`src/rtl/key_loader.sv`:
```
// Byte-stream key loader: collects KEY_WIDTH/8 key bytes plus an XOR checksum byte,
// and commits a verified key to a held register that drives a logic-locked block.
module key_loader #(
  parameter int KEY_WIDTH = 32
) (
  input  logic                 clk,
  input  logic                 rst,
  input  logic                 s_valid,
  output logic                 s_ready,
  input  logic [7:0]           s_data,
  input  logic                 s_last,
  input  logic                 key_clear,
  output logic [KEY_WIDTH-1:0] key_out,
  output logic                 key_valid,
  output logic                 done,
  output logic                 err,
  output logic                 busy
);

  localparam int NBYTES = KEY_WIDTH / 8;
  localparam int CW     = $clog2(NBYTES + 1);
  localparam logic [CW-1:0] NB = CW'(NBYTES);

  typedef enum logic [1:0] {RECV, COMMIT, DRAIN} state_t;

  state_t                 state_reg, state_next;
  logic [CW-1:0]          cnt_reg, cnt_next;
  logic [7:0]             acc_reg, acc_next;
  logic [KEY_WIDTH-1:0]   shadow_reg, shadow_next;
  logic                   match_reg, match_next;
  logic [KEY_WIDTH-1:0]   key_reg, key_next;
  logic                   key_valid_reg, key_valid_next;
  logic                   err_reg, err_next;
  logic                   accept;

  assign s_ready   = (state_reg != COMMIT) && !key_clear;
  assign accept    = s_valid && s_ready;
  assign key_out   = key_reg;
  assign key_valid = key_valid_reg;
  assign busy      = (cnt_reg != '0) || (state_reg == COMMIT) || (state_reg == DRAIN);
  // A clear in the COMMIT cycle drops the pending result, so neither pulse may appear.
  assign done = !rst && !key_clear && (state_reg == COMMIT) && match_reg;
  assign err  = !rst && !key_clear && (err_reg || ((state_reg == COMMIT) && !match_reg));

  always_comb begin
    state_next     = state_reg;
    cnt_next       = cnt_reg;
    acc_next       = acc_reg;
    shadow_next    = shadow_reg;
    match_next     = match_reg;
    key_next       = key_reg;
    key_valid_next = key_valid_reg;
    err_next       = 1'b0;

    if (key_clear) begin
      state_next     = RECV;
      cnt_next       = '0;
      acc_next       = '0;
      key_next       = '0;
      key_valid_next = 1'b0;
    end else begin
      case (state_reg)
        RECV: begin
          if (accept) begin
            if (cnt_reg < NB) begin
              for (int i = 0; i < NBYTES; i++) begin
                if (cnt_reg == CW'(i)) shadow_next[8*i +: 8] = s_data;
              end
              acc_next = acc_reg ^ s_data;
              cnt_next = cnt_reg + CW'(1);
              if (s_last) begin
                err_next = 1'b1;
                cnt_next = '0;
                acc_next = '0;
              end
            end else begin
              cnt_next = '0;
              acc_next = '0;
              if (s_last) begin
                match_next = (s_data == acc_reg);
                state_next = COMMIT;
              end else begin
                err_next   = 1'b1;
                state_next = DRAIN;
              end
            end
          end
        end
        COMMIT: begin
          if (match_reg) begin
            key_next       = shadow_reg;
            key_valid_next = 1'b1;
          end
          state_next = RECV;
        end
        DRAIN: begin
          if (accept && s_last) state_next = RECV;
        end
        default: state_next = RECV;
      endcase
    end
  end

  always_ff @(posedge clk) begin
    if (rst) begin
      state_reg     <= RECV;
      cnt_reg       <= '0;
      acc_reg       <= '0;
      shadow_reg    <= '0;
      match_reg     <= 1'b0;
      key_reg       <= '0;
      key_valid_reg <= 1'b0;
      err_reg       <= 1'b0;
    end else begin
      state_reg     <= state_next;
      cnt_reg       <= cnt_next;
      acc_reg       <= acc_next;
      shadow_reg    <= shadow_next;
      match_reg     <= match_next;
      key_reg       <= key_next;
      key_valid_reg <= key_valid_next;
      err_reg       <= err_next;
    end
  end

endmodule

```
`config.mk`:
```
export PLATFORM = ihp-sg13g2
export DESIGN_NAME = key_loader
export DESIGN_NICKNAME = d
export VERILOG_FILES = /design/src/rtl/key_loader.sv
export SDC_FILE = /design/constraint.sdc
export NUM_CORES = 1
export LEC_CHECK = 0
export BUFFER_PORTS_ARGS = -buffer_cell sg13g2_buf_2
export CORE_MARGIN = 35
export CORE_UTILIZATION = 36
export CTS_CLUSTER_SIZE = 7
export DETAILED_ROUTE_END_ITERATION = 8
export PLACE_DENSITY = 0.65
export SLEW_MARGIN = 30
export SYNTH_ARGS = -nofsm -noshare
export SYNTH_HDL_FRONTEND = slang
export SYNTH_SLANG_ARGS = --single-unit
```
`constraint.sdc`:
```
create_clock -name clk -period 1.35 [get_ports clk]
set_input_delay 0.0675 -clock clk [delete_from_list [all_inputs] [get_ports clk]]
set_output_delay 0.0675 -clock clk [all_outputs]
set_load 0.005 [all_outputs]
```
[Word-level counts from Yosys, hierarchy flattened]
Index checks and enable logic that the tools add are counted.
Storage, ports and cells
  flip-flop bits (word level): 80
  input port bits: 13
  output and inout bits: 37
Operators by class
  reductions and logical operators: 27
  magnitude comparators: 1
  bitwise operators: 5
  muxes and demuxes: 12
  equal/unequal tests: 10
  add/sub/neg operators: 1
Operators with widths (number)
  AND reduction 5 bit: 5
  2-to-1 mux 8 bit: 2
  equality test 8 bit: 1
  logical AND 1 bit: 8
  2-to-1 mux 2 bit: 4
  XOR 8 bit: 1
  equality test 3 x 2 -> 1 bit, second input constant: 2
  2-to-1 mux 3 bit: 2
  != test 2 x 1 -> 1 bit, second input constant: 2
  != test 2 bit, second input constant: 2
  inverter 1 bit: 4
  case mux 2 bit (2 select lines): 1
  AND reduction 2 bit: 2
  OR reduction 4 bit: 1
  adder 3 x 1 -> 3 bit, second input constant: 1
  equality test 3 x 1 -> 1 bit, second input constant: 1
  logical NOT 1 bit: 3
  logical NOT 3 bit: 1
  logical OR 1 bit: 3
  less-than comparator 3 bit, second input constant: 1
  2-to-1 mux 1 bit: 3
  AND reduction 3 bit: 1
  nonzero test 3 bit: 1
  equality test 2 x 1 -> 1 bit, second input constant: 1
  other kinds (3): 3

[Logic depth before layout (Yosys ltp)]
Gate-level depths: netlist of run 1.
  depth in word-level cells: 6
  gate-level depth with buffers: 6
  depth with buffers taken out: 4

[Worst setup path before layout of run 1]
No wires, ideal clock.
  path type: register -> register
  start point: register state_reg[1]
  end point: register shadow_reg[13]
  path slack: 0.335 ns
  required time: 1.223 ns
  path buffers: 2
  stages on the path, launching flop included: 7
  period minus slack after synthesis: 1.015 ns
  arrival time: 0.888 ns
  path through: dfrbpq_1 > or2_1 > buf_4 > nor4_2 > buf_8 > nand2b_1 > a21oi_1
Between the ends
  longest elaborated chain between the ends: 4
Ends and longest elaborated chain
  from (decl): RTL line 26  | state_t state_reg, state_next;
  from (signal assigned): RTL line 115  | state_reg <= state_next;
  != test 2 x 1 -> 1 bit: RTL line 36  | assign s_ready = (state_reg != COMMIT) && !key_clear;
  logical AND 1 bit: RTL line 36
  logical AND 1 bit: RTL line 37  | assign accept = s_valid && s_ready;
  AND reduction 5 bit (no line) (*)
  to (signal assigned): RTL line 118  | shadow_reg <= shadow_next;
  to (decl): RTL line 29  | logic [KEY_WIDTH-1:0] shadow_reg, shadow_next;
Mark *: on every way between the ends. The rest lies on a longest branch, timed or not.
A chain may end at the register's enable or synchronous reset.

[Final worst setup path of run 1]
  start point: register state_reg[0]
  end point: output done
Between the ends
  longest elaborated chain between the ends: 3
Ends and longest elaborated chain
  equality test 2 x 1 -> 1 bit: RTL line 42  | assign done = !rst && !key_clear && (state_reg == COMMIT) && match_reg;
  logical AND 1 bit (2 in a row): RTL line 42
  to (decl): RTL line 15  | output logic done,
No other way between the ends.

==> impl_metrics.toml, run 1 <==
[clock_tree]
cts_buffers = 17
clkTransAtPathRegs_ps = 30
cts_tree = "built"
clock_latency_ps = 330
clk_path_buf_depth = 2
cts.htree.levels = 4
root_buffer = "buf_4"
cts_sinks = 80

[drt]
drcViolationCount = 0
ant_nets = 0
vias_per_cell = 5.176
routed_wl_um = 13640
vias = 2940
first_iter_violations = 97
drt_first_pass_iters = 4
wire_per_inst_um = 24.01

[worst_setup_path]
r2r_slack_ps = 170
path_max_fanout = 5
crit_slowest_cell = "dfrbpq_1"
crit_chain = "nor2b_2 > nand2_1 > buf_1 > nor2_1 > buf_2"
r2r_end = "shadow_reg[12]"
cp-startpoint = "state_reg[0]"
cp.arrival_ps = 1150
max_stage_delay_ps = 220
worstRegToRegCells = 5
crit_path_end_kind = "output port"
worstSetupPathType = "reg -> out"
start_kind = "flip-flop"
timing.rr.start = "state_reg[1]"
crit_required_ps = 1280

[global_route]
grt_overflow = 0
grt_pass1_wl_um = 21460
track_usage = 0.04422
grt_start_max_net_pins = 17
antenna_found_initial = 0
grt_pass1_vias = 3145

[run_status]
status = "complete, but fails checks"
violations = "max-fanout violations"

[floorplan]
tapCellCount = 0
rows = 35
ioPinCount = 50
start_util = 0.3730
die_area_sq_um = 42830
chipWidth_um = 206.9
core_sq_um = 18100
fp.dieH_um = 206.9

[synthesis]
synth_comb_area_leader = "simple AND/OR/NAND/NOR gates"
postSynthAreaPerCell_sq_um = 16.79
ys.flop_type = "dfrbpq_1"
synth_top_area_frac = 0.5805
synth-xor-area-share = 0.004300
synthTopCellsByCount = "nand2_1 (111), dfrbpq_1 (80), a21oi_1 (72)"
yosysMostFrequentCell = "nand2_1"
netlist_area_sq_um = 6751
syn_inst = 402
synthTopCellsByArea = "dfrbpq_1 (58%), nand2_1 (12%), a21oi_1 (9.7%)"
synth_compound_area_frac = 0.1263
synth-simple-area-share = 0.2395
yosysUniqueCellTypes = 30
synth-seq-area-share = 0.5805
synth_mux_area_frac = 0.002687
ys_seq_elements = 80
synth_warnings = 1
yosysTopAreaCell = "dfrbpq_1"

[timing]
max_freq_mhz = 819.7
hold_viol = 0
finalWorstSetupSlack_ps = 130.0
finalCriticalPeriod_ps = 1220
finalMaxSlewViolations = 0
tightest_slew_ps = 326.4
period_share = 0.9037
setup_viol = 0
maxSlewHeadroom = 0.8698
rsz0062_at_grt = "no"
tns_ps = 0
drv_fanout = 1
clock_skew_ps = 3.416

[pwr]
power_per_cell_area_nw_per_um2 = 582.4
leakage_nw = 632.9
ir_drop_uv = 14800

[job]
max-cap-violations = 0

[cells_and_area]
n_antenna_cell = 0
areaGrowthSynthToFinish_pct = 24.40
final_layout_size_suffix_gt1_frac = 0.1479
fin_util = 0.4641
nNetsFinal = 583
fill_cells = 1115

[place]
dpl_worst_slack_ps = 159.9
gp_congestion = 0.5140
portBuffers = 49
dp_hpwl_um = 10510

[min_path]
hold_path.startpoint = "rst"
hold_end = "shadow_reg[1]"
hold_depth = 3
hold_class = "in -> reg"
## logic make-up after synthesis
logic type | after synthesis
AO/OA/AOI/OAI | 90
XOR/XNOR | 2
buffers and inverters | 35
flip-flops | 80
multiplexers | 1
other | 1
AND/OR/NAND/NOR | 193
## routing by layer
metal   track usage  vias to the layer above  wire length (um)
Metal1            -                     1636                 -
Metal2       0.1072                     1279              7387
Metal3      0.07310                       25              6171
Metal4            0                        0                78
Metal5            0                        -                 0
## worst max path at each step
stage,end
6_report,done
5_1_grt,done
4_1_cts,done
3_5_place_dp,key_out[25]
3_3_place_gp,key_out[30]
2_1_floorplan,shadow_reg[13]
## stage by stage
step / instances / power, W / hold WS, ps / cell area (sq um)
after global placement: 539 / 0.003407 / 283.0 / 7826
after detailed placement: 539 / 0.003410 / 289.1 / 7826
final: 568 / 0.004892 / 66.46 / 8399
after floorplan: 481 / 0.003350 / 162.2 / 7325
after global routing: 568 / 0.005049 / 61.08 / 8399
after CTS: 566 / 0.004941 / 29.76 / 8381
## worst max-delay path, delay by kind of cell (launching register included)
| family | cells | cell delay [ps] |
|---|---|---|
| DFF | 1 | 220 |
| and+or+nand+nor | 3 | 370 |
| buffers and inverters | 2 | 240 |
## cell type report
class	count	area [sq um]	area share
tie	80	580.6	0.06913
timing repair buffer	96	938.0	0.1117
multi-input combinational	286	2520	0.3001
clock buffer	17	391.9	0.04666
sequential	80	3919	0.4666
inverter	9	48.99	0.005833
## placed cells by master, fill, tap and decap left out, drive strengths merged
cell type,synthesis,routed
and2,2,2
nor2,16,16
nand3,1,1
o21ai,10,10
dlygate4sd3,0,10
xnor2,2,2
nand3b,6,6
or4,1,1
a21oi,77,77
mux2,1,1
dfrbpq,80,80
buf,26,103
inv,9,9
nor2b,9,9
a22oi,2,2
nand2,111,111
nor3,2,2
nand4,4,4
a221oi,1,1
nand2b,31,31
nor4,6,6
or2,3,3
tiehi,1,80
and4,1,1
## what timing repair did
| item | 4_1_cts | 5_1_grt |
|---|---|---|
| resized for setup | 0 | 1 |
| setup buffers | 0 | 2 |
| hold endpoints to repair | 26 | 0 |
| endpoints found under the setup margin | 0 | 1 |
| hold buffers | 10 | 0 |
## power by group
group	switching, W	total (W)	internal (W)
logic	0.000111	0.000167	0.0000567
clock network	0.000602	0.00149	0.000892
registers	0.00000641	0.00323	0.00322
total	0.000719	0.00489	0.00417
No activity file was read; power rests on OpenSTA's default activity.
==> run 2: changes to the inputs <==
==> constraint.sdc (replaced) <==
create_clock -name clk -period 1.35 [get_ports clk]
set_input_delay 0.0675 -clock clk [delete_from_list [all_inputs] [get_ports clk]]
set_output_delay 0.0675 -clock clk [all_outputs]
set_load 0.1 [all_outputs]
==> run 2 against run 1 <==
  * The flow still finishes with violations (max-fanout violations)
  * First-iteration DRC count is 18% higher
  * Clock power hardly changed
  * Sequential share of layout area is 0.38 points lower
  * Non-clock buffer count is 2 higher
  * Critical endpoint is now err
  * Largest power group unchanged
==> impl_metrics.toml, run 2 (same netlist as run 1, synthesis figures left out) <==
[run_status]
status = "complete, but fails checks"
violations = "max-fanout violations"

[place]
postPlaceCellArea_sq_um = 7871
dp_hpwl_um = 10390
post-place-cells = 540
portBuffers = 49
gp_congestion = 0.5153

[worst_setup_path]
crit_required_ps = 1280
crit_path_end_kind = "output port"
path_max_fanout = 5
worstSetupPathType = "reg -> out"
cp.arrival_ps = 1170
start_kind = "flip-flop"

[pwr]
power_w = 0.004904
power_per_cell_area_nw_per_um2 = 579.2
leakage_nw = 636.8
ir_drop_uv = 7623

[global_route]
antenna_found_initial = 0
grt_start_max_net_pins = 17
grt_pass1_wl_um = 20790
grt_overflow = 0
grtUsagemetal2 = 0.1058
use_metal4 = 0.001949
grt_util_metal3 = 0.07091
grt_most_used_layer = "Metal2"
track_usage = 0.04372
grt_pass1_vias = 3140

[timing]
holdWs_ps = 53.87
setup_viol = 0
period_share = 0.9171
max_freq_mhz = 807.7
drv_fanout = 1
finalCriticalPeriod_ps = 1238
clock_skew_ps = 7.138
maxSlewHeadroom = 0.8690
finalMaxSlewViolations = 0
hold_viol = 0
tightest_slew_ps = 328.6

[cells_and_area]
final_layout_size_suffix_gt1_frac = 0.1544
n_antenna_cell = 0
nNetsFinal = 585
fin_area_sq_um = 8468
fill_cells = 1086
mostFrequentLayoutCell = "nand2_1"
regArea_sq_um = 3919
multi_input_comb_area_sq_um = 2524
layout.cells.non_filler = 570
areaGrowthSynthToFinish_pct = 25.42
layout_common_cells = "nand2_1 (111), dfrbpq_1 (80), tiehi (80)"

[clock_tree]
clk_path_buf_depth = 2
cts_buffers = 17
root_buffer = "buf_4"
cts_sinks = 80
clkTransAtPathRegs_ps = 30
cts.htree.levels = 4
cts_tree = "built"
clock_latency_ps = 340

[min_path]
hold_class = "in -> reg"

[drt]
wire_per_inst_um = 23.59
drt_first_pass_iters = 4
vias_per_cell = 5.186
routed_wl_um = 13450
vias = 2956
ant_nets = 0
drcViolationCount = 0
first_iter_violations = 114

[floorplan]
fp.dieH_um = 206.9
rows = 35
core_sq_um = 18100
ioPinCount = 50
chipWidth_um = 206.9
start_util = 0.3730
die_area_sq_um = 42830
tapCellCount = 0

[job]
max-cap-violations = 0
==> run 2: worst paths after layout <==
kind / cells past startpoint / start / slack [ps] / end
worst max-delay path: 4 / state_reg[0] / 110 / err
worst min-delay path: 4 / key_clear / 50 / state_reg[1]
worst max register to register: 5 / state_reg[1] / 150 / acc_reg[0]
worst min register to register: 2 / key_out[22] / 290 / key_out[22]
==> run 2: through the flow <==
step,util,setup TNS [ps],setup WS [ps]
floorplan,-,0,148.8
global placement,0.4349,0,155.3
detailed placement,0.4349,0,122.7
CTS,0.4670,0,31.90
global route,0.4679,-3.253,-3.253
finish,0.4679,0,111.9
==> run 2: report_power, final <==
| part | total, W | internal, W | switching (W) |
|---|---|---|---|
| registers | 0.00323 | 0.00322 | 0.00000620 |
| clock network | 0.00149 | 0.000893 | 0.000598 |
| logic | 0.000183 | 0.0000628 | 0.000120 |
==> run 2: worst max-delay path: stages (launching register included) <==
cell,delay (ps)
dfrbpq_1,220
nor2b_2,160
a21oi_1,80
nor2_1,110
buf_2,250
==> run 2: repair_timing <==
action                     CTS  global route
hold endpoints to repair    37             0
setup endpoints to repair    2             2
hold buffers                11             0
resized for setup            2             1
setup buffers                0             2
==> run 2: cell type report <==
cell class,instances,share of cell area
Timing Repair Buffer,98,0.1185
Inverter,9,0.005785
Sequential cell,80,0.4628
Multi-Input combinational cell,286,0.2981
Tie cell,80,0.06857
Clock buffer,17,0.04628
==> run 2: layer usage <==
| metal | part of all wire | wire, um |
|---|---|---|
| Metal5 | 0 | 0 |
| Metal4 | 0.021 | 276 |
| Metal3 | 0.45 | 6020 |
| Metal2 | 0.53 | 7148 |
==> run 3: changes to the inputs <==
--- a/config.mk
+++ b/config.mk
@@ -10,7 +10,7 @@
 export CORE_UTILIZATION = 36
 export CTS_CLUSTER_SIZE = 7
 export DETAILED_ROUTE_END_ITERATION = 8
-export PLACE_DENSITY = 0.65
+export PLACE_DENSITY = 0.62
 export SLEW_MARGIN = 30
 export SYNTH_ARGS = -nofsm -noshare
 export SYNTH_HDL_FRONTEND = slang
==> run 3 against run 2 <==
  * The flow still finishes with violations (max-fanout violations)
  * Total power shrank 0.13%
  * Routed wire length decreased by 1.2%
  * Combinational power shrank 3%
  * Sequential share of layout area grew 0.29 points
  * Clock skew is 1.5 ps lower
  * Clock power barely moved
  * Critical path depth up 1
  * Core utilization is 0.29 points lower
  * Worst setup slack got worse by 20 ps
  * Highest routed layer is now Metal5
==> impl_metrics.toml, run 3 (same netlist as run 1, synthesis figures left out) <==
[timing]
hold_viol = 0
setup_viol = 0
finalCriticalPeriod_ps = 1258
finalMaxSlewViolations = 0
period_share = 0.9316
tns_ps = 0
max_freq_mhz = 795.1
finalWorstSetupSlack_ps = 92.30
drv_fanout = 1
tightest_slew_ps = 222.9
maxSlewHeadroom = 0.9111
clock_skew_ps = 5.611

[floorplan]
die_area_sq_um = 42830
start_util = 0.3730
tapCellCount = 0
fp.dieH_um = 206.9
rows = 35
ioPinCount = 50
core_sq_um = 18100
chipWidth_um = 206.9

[pwr]
leakage_nw = 637.6
power_per_cell_area_nw_per_um2 = 582.0
ir_drop_uv = 5600
power_w = 0.004898

[clock_tree]
cts_buffers = 17
cts_tree = "built"
clkTransAtPathRegs_ps = 30
cts_sinks = 80
clk_path_buf_depth = 2
root_buffer = "buf_4"
clock_latency_ps = 340
cts.htree.levels = 4

[cells_and_area]
fill_cells = 1100
mostFrequentLayoutCell = "nand2_1"
fin_area_sq_um = 8415
areaGrowthSynthToFinish_pct = 24.64
n_antenna_cell = 0
fin_util = 0.4650
layout_common_cells = "nand2_1 (111), dfrbpq_1 (80), tiehi (80)"
nNetsFinal = 584
final_layout_size_suffix_gt1_frac = 0.1511

[drt]
first_iter_violations = 122
vias_per_cell = 5.364
drt_first_pass_iters = 4
drcViolationCount = 0
vias = 3052
ant_nets = 0
wire_per_inst_um = 23.34
routed_wl_um = 13280

[global_route]
antenna_found_initial = 0
grt_pass1_wl_um = 20450
grt_pass1_vias = 3132
grt_start_max_net_pins = 17
grt_overflow = 0
track_usage = 0.04267

[place]
postPlaceCellArea_sq_um = 7802
portBuffers = 49
gp_congestion = 0.5171
dp_hpwl_um = 10260
dpl_worst_slack_ps = 101.8

[worst_setup_path]
start_kind = "flip-flop"
path_max_fanout = 5
crit_path_end_kind = "output port"
cp.arrival_ps = 1190
crit_required_ps = 1280
worstSetupPathType = "reg -> out"

[job]
max-cap-violations = 0

[min_path]
hold_class = "in -> reg"

[run_status]
status = "complete, but fails checks"
violations = "max-fanout violations"
run 3: path summary, 6_finish.rpt:
path / from / to / slack (ps) / cells past startpoint
min reg2reg: shadow_reg[5] / key_out[5] / 290 / 2
min: key_clear / state_reg[1] / 80 / 4
max: state_reg[0] / done / 90 / 5
max reg2reg: state_reg[0] / key_out[20] / 130 / 7
run 3: critical path: stages, from the launching register on:
cell and delay (ps):
dfrbpq_1 220, nor2b_2 170, nand2_1 110, buf_2 130, nor2_2 90, buf_8 130
run 3: per-layer routing:
metal,routed length [um],GRT usage,up-vias,share of wire
Metal5,25,0,-,0.0019
Metal4,186,0,3,0.014
Metal3,6185,0.07310,45,0.47
Metal2,6882,0.1002,1352,0.52
Metal1,-,-,1652,-
run 3: power by group:
group | switching, W | internal [W]
clock network | 0.000598 | 0.000893
logic | 0.000119 | 0.0000579
registers | 0.00000614 | 0.00322
total | 0.000723 | 0.00417
run 3: layout make-up:
type	count	area, sq um	area share
Timing Repair Buffer	97	950.7	0.1130
Sequential cell	80	3919	0.4657
Multi-Input combinational cell	286	2524	0.2999
Tie cell	80	580.6	0.06900
Clock buffer	17	391.9	0.04657
Inverter	9	48.99	0.005821
run 3: through the flow:
step	hold slack, ps	std cells
floorplan	172.3	481
global placement	251.2	538
detailed placement	258.2	538
CTS	50.55	566
global route	57.57	569
finish	78.03	569
run 3: what timing repair did:
| item | 4_1_cts | 5_1_grt |
|---|---|---|
| hold endpoints to repair | 33 | 0 |
| setup endpoints to repair | 1 | 1 |
| gates resized for setup | 3 | 1 |
| setup buffers | 0 | 3 |
| hold buffers | 11 | 0 |
